--- src/rtl/reg_wr_arbiter_if.sv ---
// +----------------------------------------------------------------------------+
// | Module      : reg_wr_arbiter_if                                            |
// | Description : Requester handshakes and register-file write port of the     |
// |               write-port arbiter. REG_WR_ARB_STATS_EN adds the statistics  |
// |               counter outputs and their clear input.                       |
// | Revision    : 1.0 - initial release                                        |
// +----------------------------------------------------------------------------+
`default_nettype none

interface reg_wr_arbiter_if;
    logic        cpu_valid;
    logic [3:0]  cpu_addr;
    logic [15:0] cpu_data;
    logic        cpu_ready;
    logic        a1_valid;
    logic [3:0]  a1_addr;
    logic [15:0] a1_data;
    logic        a1_ready;
    logic        a2_valid;
    logic [3:0]  a2_addr;
    logic [15:0] a2_data;
    logic        a2_ready;
    logic        wr_en;
    logic [3:0]  wr_addr;
    logic [15:0] wr_data;
    logic        wp_err;
    logic        starve_pre;
`ifdef REG_WR_ARB_STATS_EN
    logic        stat_clr;
    logic [15:0] stat_cpu;
    logic [15:0] stat_a1;
    logic [15:0] stat_a2;
    logic [15:0] stat_pre;
`endif

    modport slave (
        input  cpu_valid, cpu_addr, cpu_data,
        input  a1_valid, a1_addr, a1_data,
        input  a2_valid, a2_addr, a2_data,
        output cpu_ready, a1_ready, a2_ready,
        output wr_en, wr_addr, wr_data, wp_err, starve_pre
`ifdef REG_WR_ARB_STATS_EN
        ,
        input  stat_clr,
        output stat_cpu, stat_a1, stat_a2, stat_pre
`endif
    );

    modport master (
        output cpu_valid, cpu_addr, cpu_data,
        output a1_valid, a1_addr, a1_data,
        output a2_valid, a2_addr, a2_data,
        input  cpu_ready, a1_ready, a2_ready,
        input  wr_en, wr_addr, wr_data, wp_err, starve_pre
`ifdef REG_WR_ARB_STATS_EN
        ,
        output stat_clr,
        input  stat_cpu, stat_a1, stat_a2, stat_pre
`endif
    );
endinterface

`default_nettype wire

--- src/rtl/reg_wr_arbiter.sv ---
// +----------------------------------------------------------------------------+
// | Module      : reg_wr_arbiter                                               |
// | Description : Shares the register-file write port between CPU writeback    |
// |               (strict priority) and two round-robin aux requesters with    |
// |               starvation preemption. Optional macro REG_WR_ARB_STATS_EN    |
// |               adds per-source transfer and preemption counters.            |
// | Revision    : 1.0 - initial release                                        |
// +----------------------------------------------------------------------------+
`default_nettype none

module reg_wr_arbiter #(
    parameter int          STARVE_LIMIT = 8,
    parameter int          SW           = 4,
    parameter logic [15:0] WP_MASK      = 16'h0001
) (
    input  wire logic       clk,
    input  wire logic       rst_n,
    reg_wr_arbiter_if.slave bus
);

    localparam logic [1:0]    c_G_NONE  = 2'd0;
    localparam logic [1:0]    c_G_CPU   = 2'd1;
    localparam logic [1:0]    c_G_A1    = 2'd2;
    localparam logic [1:0]    c_G_A2    = 2'd3;
    localparam bit            c_PRE_EN  = (STARVE_LIMIT != 0);
    localparam logic [SW-1:0] c_LIMIT   = SW'(STARVE_LIMIT);
    localparam logic [SW-1:0] c_CNT_MAX = '1;

    logic          r_rr_a2;
    logic [SW-1:0] r_cnt1;
    logic [SW-1:0] r_cnt2;
    logic          r_wr_en;
    logic [3:0]    r_wr_addr;
    logic [15:0]   r_wr_data;
    logic          r_wp_err;
    logic          r_starve_pre;

    logic          w_st1;
    logic          w_st2;
    logic          w_pre;
    logic [1:0]    w_gnt;
    logic [3:0]    w_addr;
    logic [15:0]   w_data;
    logic          w_xfer;
    logic          w_aux;
    logic          w_zero;
    logic          w_wp;

    always_comb begin
        w_st1 = c_PRE_EN && bus.a1_valid && (r_cnt1 >= c_LIMIT);
        w_st2 = c_PRE_EN && bus.a2_valid && (r_cnt2 >= c_LIMIT);
        w_gnt = c_G_NONE;
        w_pre = 1'b0;
        if (w_st1 && w_st2) begin
            w_gnt = r_rr_a2 ? c_G_A2 : c_G_A1;
            w_pre = 1'b1;
        end else if (w_st1) begin
            w_gnt = c_G_A1;
            w_pre = 1'b1;
        end else if (w_st2) begin
            w_gnt = c_G_A2;
            w_pre = 1'b1;
        end else if (bus.cpu_valid) begin
            w_gnt = c_G_CPU;
        end else if (bus.a1_valid && bus.a2_valid) begin
            w_gnt = r_rr_a2 ? c_G_A2 : c_G_A1;
        end else if (bus.a1_valid) begin
            w_gnt = c_G_A1;
        end else if (bus.a2_valid) begin
            w_gnt = c_G_A2;
        end
    end

    always_comb begin
        w_addr = 4'd0;
        w_data = 16'd0;
        case (w_gnt)
            c_G_CPU: begin w_addr = bus.cpu_addr; w_data = bus.cpu_data; end
            c_G_A1:  begin w_addr = bus.a1_addr;  w_data = bus.a1_data;  end
            c_G_A2:  begin w_addr = bus.a2_addr;  w_data = bus.a2_data;  end
            default: begin w_addr = 4'd0;         w_data = 16'd0;        end
        endcase
    end

    assign w_xfer = (w_gnt != c_G_NONE);
    assign w_aux  = w_gnt[1];
    assign w_zero = (w_addr == 4'd0);
    assign w_wp   = w_aux && WP_MASK[w_addr];

    assign bus.cpu_ready = rst_n && (w_gnt == c_G_CPU);
    assign bus.a1_ready  = rst_n && (w_gnt == c_G_A1);
    assign bus.a2_ready  = rst_n && (w_gnt == c_G_A2);

    always_ff @(posedge clk or negedge rst_n) begin
        if (!rst_n) begin
            r_rr_a2      <= 1'b0;
            r_cnt1       <= '0;
            r_cnt2       <= '0;
            r_wr_en      <= 1'b0;
            r_wr_addr    <= 4'd0;
            r_wr_data    <= 16'd0;
            r_wp_err     <= 1'b0;
            r_starve_pre <= 1'b0;
        end else begin
            // Pointer always lands on the aux that was not just served.
            if (w_gnt == c_G_A1) begin
                r_rr_a2 <= 1'b1;
            end else if (w_gnt == c_G_A2) begin
                r_rr_a2 <= 1'b0;
            end

            if ((w_gnt == c_G_A1) || !bus.a1_valid) begin
                r_cnt1 <= '0;
            end else if (r_cnt1 != c_CNT_MAX) begin
                r_cnt1 <= r_cnt1 + SW'(1);
            end

            if ((w_gnt == c_G_A2) || !bus.a2_valid) begin
                r_cnt2 <= '0;
            end else if (r_cnt2 != c_CNT_MAX) begin
                r_cnt2 <= r_cnt2 + SW'(1);
            end

            r_wr_en      <= w_xfer && !w_zero && !w_wp;
            r_wp_err     <= w_xfer && !w_zero && w_wp;
            r_starve_pre <= w_pre && bus.cpu_valid;
            if (w_xfer) begin
                r_wr_addr <= w_addr;
                r_wr_data <= w_data;
            end
        end
    end

    assign bus.wr_en      = r_wr_en;
    assign bus.wr_addr    = r_wr_addr;
    assign bus.wr_data    = r_wr_data;
    assign bus.wp_err     = r_wp_err;
    assign bus.starve_pre = r_starve_pre;

`ifdef REG_WR_ARB_STATS_EN
    logic [15:0] r_stat_cpu;
    logic [15:0] r_stat_a1;
    logic [15:0] r_stat_a2;
    logic [15:0] r_stat_pre;

    function automatic logic [15:0] sat_inc(input logic [15:0] val);
        return (val == 16'hFFFF) ? val : val + 16'd1;
    endfunction

    always_ff @(posedge clk or negedge rst_n) begin
        if (!rst_n) begin
            r_stat_cpu <= 16'd0;
            r_stat_a1  <= 16'd0;
            r_stat_a2  <= 16'd0;
            r_stat_pre <= 16'd0;
        end else if (bus.stat_clr) begin
            r_stat_cpu <= 16'd0;
            r_stat_a1  <= 16'd0;
            r_stat_a2  <= 16'd0;
            r_stat_pre <= 16'd0;
        end else begin
            if (w_gnt == c_G_CPU) r_stat_cpu <= sat_inc(r_stat_cpu);
            if (w_gnt == c_G_A1)  r_stat_a1  <= sat_inc(r_stat_a1);
            if (w_gnt == c_G_A2)  r_stat_a2  <= sat_inc(r_stat_a2);
            if (w_pre && bus.cpu_valid) r_stat_pre <= sat_inc(r_stat_pre);
        end
    end

    assign bus.stat_cpu = r_stat_cpu;
    assign bus.stat_a1  = r_stat_a1;
    assign bus.stat_a2  = r_stat_a2;
    assign bus.stat_pre = r_stat_pre;
`endif

endmodule

`default_nettype wire

--- src/flat_wrapper.sv ---
// flat-port wrapper written by rule: the top's interface ports become plain ports
module reg_wr_arbiter_flat 
#(
    parameter int          STARVE_LIMIT = 8,
    parameter int          SW           = 4,
    parameter logic [15:0] WP_MASK      = 16'h0001
)
  (clk, rst_n, bus_cpu_valid, bus_cpu_addr, bus_cpu_data, bus_a1_valid, bus_a1_addr, bus_a1_data, bus_a2_valid, bus_a2_addr, bus_a2_data, bus_cpu_ready, bus_a1_ready, bus_a2_ready, bus_wr_en, bus_wr_addr, bus_wr_data, bus_wp_err, bus_starve_pre);
  reg_wr_arbiter_if bus_i ();
  input  wire logic clk;
  input  wire logic rst_n;
  input wire logic [$bits(bus_i.cpu_valid)-1:0] bus_cpu_valid;
  input wire logic [$bits(bus_i.cpu_addr)-1:0] bus_cpu_addr;
  input wire logic [$bits(bus_i.cpu_data)-1:0] bus_cpu_data;
  input wire logic [$bits(bus_i.a1_valid)-1:0] bus_a1_valid;
  input wire logic [$bits(bus_i.a1_addr)-1:0] bus_a1_addr;
  input wire logic [$bits(bus_i.a1_data)-1:0] bus_a1_data;
  input wire logic [$bits(bus_i.a2_valid)-1:0] bus_a2_valid;
  input wire logic [$bits(bus_i.a2_addr)-1:0] bus_a2_addr;
  input wire logic [$bits(bus_i.a2_data)-1:0] bus_a2_data;
  output wire logic [$bits(bus_i.cpu_ready)-1:0] bus_cpu_ready;
  output wire logic [$bits(bus_i.a1_ready)-1:0] bus_a1_ready;
  output wire logic [$bits(bus_i.a2_ready)-1:0] bus_a2_ready;
  output wire logic [$bits(bus_i.wr_en)-1:0] bus_wr_en;
  output wire logic [$bits(bus_i.wr_addr)-1:0] bus_wr_addr;
  output wire logic [$bits(bus_i.wr_data)-1:0] bus_wr_data;
  output wire logic [$bits(bus_i.wp_err)-1:0] bus_wp_err;
  output wire logic [$bits(bus_i.starve_pre)-1:0] bus_starve_pre;
  assign bus_i.cpu_valid = bus_cpu_valid;
  assign bus_i.cpu_addr = bus_cpu_addr;
  assign bus_i.cpu_data = bus_cpu_data;
  assign bus_i.a1_valid = bus_a1_valid;
  assign bus_i.a1_addr = bus_a1_addr;
  assign bus_i.a1_data = bus_a1_data;
  assign bus_i.a2_valid = bus_a2_valid;
  assign bus_i.a2_addr = bus_a2_addr;
  assign bus_i.a2_data = bus_a2_data;
  assign bus_cpu_ready = bus_i.cpu_ready;
  assign bus_a1_ready = bus_i.a1_ready;
  assign bus_a2_ready = bus_i.a2_ready;
  assign bus_wr_en = bus_i.wr_en;
  assign bus_wr_addr = bus_i.wr_addr;
  assign bus_wr_data = bus_i.wr_data;
  assign bus_wp_err = bus_i.wp_err;
  assign bus_starve_pre = bus_i.starve_pre;
  reg_wr_arbiter #(.STARVE_LIMIT(STARVE_LIMIT), .SW(SW), .WP_MASK(WP_MASK)) u_core (.clk(clk), .rst_n(rst_n), .bus(bus_i));
endmodule
--- config.mk ---
export PLATFORM = ihp-sg13g2
export DESIGN_NAME = reg_wr_arbiter_flat
export DESIGN_NICKNAME = d
export VERILOG_FILES = /design/src/rtl/reg_wr_arbiter_if.sv /design/src/rtl/reg_wr_arbiter.sv /design/src/flat_wrapper.sv
export SDC_FILE = /design/constraint.sdc
export NUM_CORES = 1
export LEC_CHECK = 0
export ABC_AREA = 1
export BUFFER_PORTS_ARGS = -buffer_cell sg13g2_buf_2
export CORE_MARGIN = 20
export CORE_UTILIZATION = 45
export DETAILED_ROUTE_END_ITERATION = 7
export GPL_TIMING_DRIVEN = 0
export PLACE_DENSITY_LB_ADDON = 0.08
export SETUP_SLACK_MARGIN = 0.5
export SLEW_MARGIN = 20
export SYNTH_ARGS = -nofsm -noshare
export SYNTH_HDL_FRONTEND = slang
export SYNTH_SLANG_ARGS = --single-unit
export TNS_END_PERCENT = 100
--- constraint.sdc ---
create_clock -name clk -period 1.4 [get_ports clk]
set_clock_uncertainty 0.1 [all_clocks]
set_input_delay 0.35 -clock clk [delete_from_list [all_inputs] [get_ports clk]]
set_output_delay 0.35 -clock clk [all_outputs]
set_load 0.01 [all_outputs]
==> out/results.ini <==
[place]
place_congestion=0.6002
io_buffers=89
dpl.hpwl_um=6174

[worst_setup_path]
cp-endpoint=bus_a2_ready
worstSetupPathType=flop to primary output
timing.rr.end=u_core.bus.wr_data[5]$_DFFE_PN0P_
ff2ff_setup_slack_ns=-0.08
crit_family=buffers and inverters
cp_max_fo=4
slowest_stage=dfrbpq_2
max_stage_delay_ns=0.21
path_buf_inv=6
crit_top_cell=nand2_2
cp_cell_sequence=nand2_2 -> nand2_2 -> inv_2 -> nand2_2 -> inv_4 -> nor2_2 -> buf_8 -> buf_16 -> inv_8 -> nor2_2 -> buf_2
crit_cells=11
rr_startpoint=u_core.r_cnt2[3]$_DFFE_PN0P_
cp-start-kind=flop
reg2reg_depth=12
worstPathArrival_ns=1.09
endpoint_kind=primary output
startpoint=u_core.r_cnt2[3]$_DFFE_PN0P_
required_ns=0.95

[sta]
finalWorstSetupSlack_ns=-0.1399
fanout_violations=0
setup_viol=16
max_freq_ghz=0.6494
finalHoldViolCount=0
maxSlewHeadroom_pct=94.10
period_needed_ns=1.540
worst_pin_slew_ns=0.1480
period_share_pct=110.0
rsz0062_at_grt=true
drv_slew=0
finalSetupTns_ns=-0.6512

[drt]
first_pass_iters=4
num_vias=2117
drt_wl_total_um=10950
drt_iter0_markers=89
ant_nets=0
drc=0
avgRoutedWirePerCell_um=29.60
via_per_inst=5.722

[clock_network]
clockBufferDepth=2
clock_sinks=31
cts_tree=built
clk_latency_ns=0.22
cts_buffers=9
root_buffer=buf_4
clk_pin_slew_ns=0.04
ctsHtreeMaxLevel=3

[grt]
grt_overflow=0
gr-usage-all-layers_pct=8.957
grt_pass1_wl_um=13740
grt_pass1_vias=1999
grt_max_degree=9
antenna_found_initial=0

[yosys]
synth_comb_area_leader=simple AND/OR/NAND/NOR gates
syn_area_um2=2932
synth_cell_types=20
synth_xor_area_share_pct=1.980
synthesis.nets=260
yosys_warnings=1
syn_inst=195
synth-compound-area-share_pct=6.795
yosysSeqAreaShare_pct=51.80
ys_seq_elements=31
synth_area_leaders=dfrbpq_1, nand2_1, nand3_1
synthSimpleGateAreaFrac_pct=33.54
synth_top_area_share_pct=51.80
syn_avg_cell_area_um2=15.04
synth_top_area_cell=dfrbpq_1
post_synth_mux_area_share_pct=0

[floorplanning]
tapCellCount=0
die-height_um=120.7
start_util_pct=48.38
rows=20
die_x_um=120.7
coreArea_um2=6060
dieArea_um2=14570
num_io_pins=91

[flow_run]
cap_violations=0

[pwr]
p_leak_nw=111.1
power.density_nw_per_um2=456.5
ir_worst_vdd_mv=16.12
finalPower_mw=2.470

[finish]
final_nets=436
n_fill_cell=173
fin_util_pct=89.28
drive_gt1_share_pct=54.86
diodes=0
area_growth_pct=84.53

[run_status]
failed_checks=negative setup slack
run_status=finished with violations

[worst_hold_path]
hp-class=flop to flop

-- Yosys cell counts --
library cell / count
nand2_1: 66
dfrbpq_1: 31
nand3_1: 20
nor2_1: 16
a22oi_1: 10
a21oi_1: 9
inv_1: 8
nand4_1: 6
nand2_2: 5
nand2b_1: 5
xnor2_1: 4
buf_8: 3
nor2_2: 3
buf_1: 2
buf_2: 2
inv_2: 1
inv_4: 1
nor3_1: 1
o21ai_1: 1
tielo: 1
-- cell usage in the layout, fill, tap and decap left out, types with 3 or more instances in the layout --
cell,count
a22oi_1,10
nand2b_1,5
nand4_1,6
buf_16,11
inv_1,6
inv_2,3
nand2_1,42
buf_8,24
nand3_1,20
nor2_2,12
buf_1,44
a21oi_2,8
buf_2,91
nand2_2,29
buf_4,11
dfrbpq_1,20
nor2_1,7
xnor2_1,4
dfrbpq_2,11
-- power by group --
part | switching [mW] | total, mW | internal, mW
Sequential | 0.0436 | 1.37 | 1.32
Clock | 0.221 | 0.458 | 0.237
Combinational | 0.266 | 0.646 | 0.381
Total | 0.530 | 2.47 | 1.94
-- per-stage QoR --
| step | cells | setup slack, ns | hold slack [ns] | instance area (um2) |
|---|---|---|---|---|
| 2_1_floorplan | 195 | 0.08148 | 0.1711 | 3003 |
| 3_3_place_gp | 284 | -0.2746 | 0.1858 | 3810 |
| 3_5_place_dp | 296 | -0.4319 | 0.1866 | 3897 |
| 4_1_cts | 356 | -0.07388 | 0.1992 | 5039 |
| 5_1_grt | 370 | -0.2016 | 0.1989 | 5411 |
| 6_report | 370 | -0.1399 | 0.2032 | 5411 |
-- logic make-up after synthesis --
family | Yosys count
buffers and inverters | 17
AO/OA/AOI/OAI | 20
other | 1
flip-flops | 31
AND/OR/NAND/NOR | 122
XOR/XNOR | 4
-- layer usage --
| metal | up-vias | track usage [%] | wire length [um] |
|---|---|---|---|
| Metal3 | 98 | 13.31 | 4260 |
| Metal2 | 1001 | 23.66 | 5932 |
| Metal1 | 1016 | - | - |
| Metal5 | - | 0 | 2 |
| Metal4 | 2 | 0.1991 | 756 |
-- sequential cells by signal, summed over array words and instances, names as in the netlist --
register and cells:
u_core.bus.wr_data 16, u_core.bus.wr_addr 4, u_core.r_cnt1 4, u_core.r_cnt2 4
u_core.bus.starve_pre 1, u_core.bus.wr_en 1, u_core.r_rr_a2 1
-- how the worst min path moves through the flow --
stage	from	end	slack [ns]	depth (start not counted)
2_1_floorplan	u_core.r_cnt2[0]$_DFFE_PN0P_	u_core.r_cnt2[0]$_DFFE_PN0P_	0.17	1
3_3_place_gp	u_core.bus.wr_addr[1]$_DFFE_PN0P_	u_core.bus.wr_addr[1]$_DFFE_PN0P_	0.19	2
3_5_place_dp	u_core.r_cnt2[0]$_DFFE_PN0P_	u_core.r_cnt2[0]$_DFFE_PN0P_	0.19	1
4_1_cts	u_core.r_cnt2[0]$_DFFE_PN0P_	u_core.r_cnt2[0]$_DFFE_PN0P_	0.20	1
5_1_grt	bus_cpu_data[7]	u_core.bus.wr_data[7]$_DFFE_PN0P_	0.20	3
6_report	u_core.r_cnt2[0]$_DFFE_PN0P_	u_core.r_cnt2[0]$_DFFE_PN0P_	0.20	1
-- cell type report --
| cell class | count | area (um2) | area share (%) |
|---|---|---|---|
| timing repair buffer | 165 | 2054 | 37.96 |
| inverter | 10 | 78.02 | 1.442 |
| tie | 1 | 7.258 | 0.1341 |
| clock buffer | 9 | 130.6 | 2.414 |
| sequential | 31 | 1539 | 28.44 |
| buffer | 7 | 185.1 | 3.421 |
| multi-input combinational | 146 | 1412 | 26.09 |
| clock inverter | 1 | 5.443 | 0.1006 |
-- timing repair --
item / in CTS / in global routing
setup buffers: 50 / 14
gates resized for setup: 90 / 38
endpoints found under the setup margin: 71 / 63
pin swaps: 12 / 17
hold buffers: 0 / 0
Power figures use the tool's default switching activity.
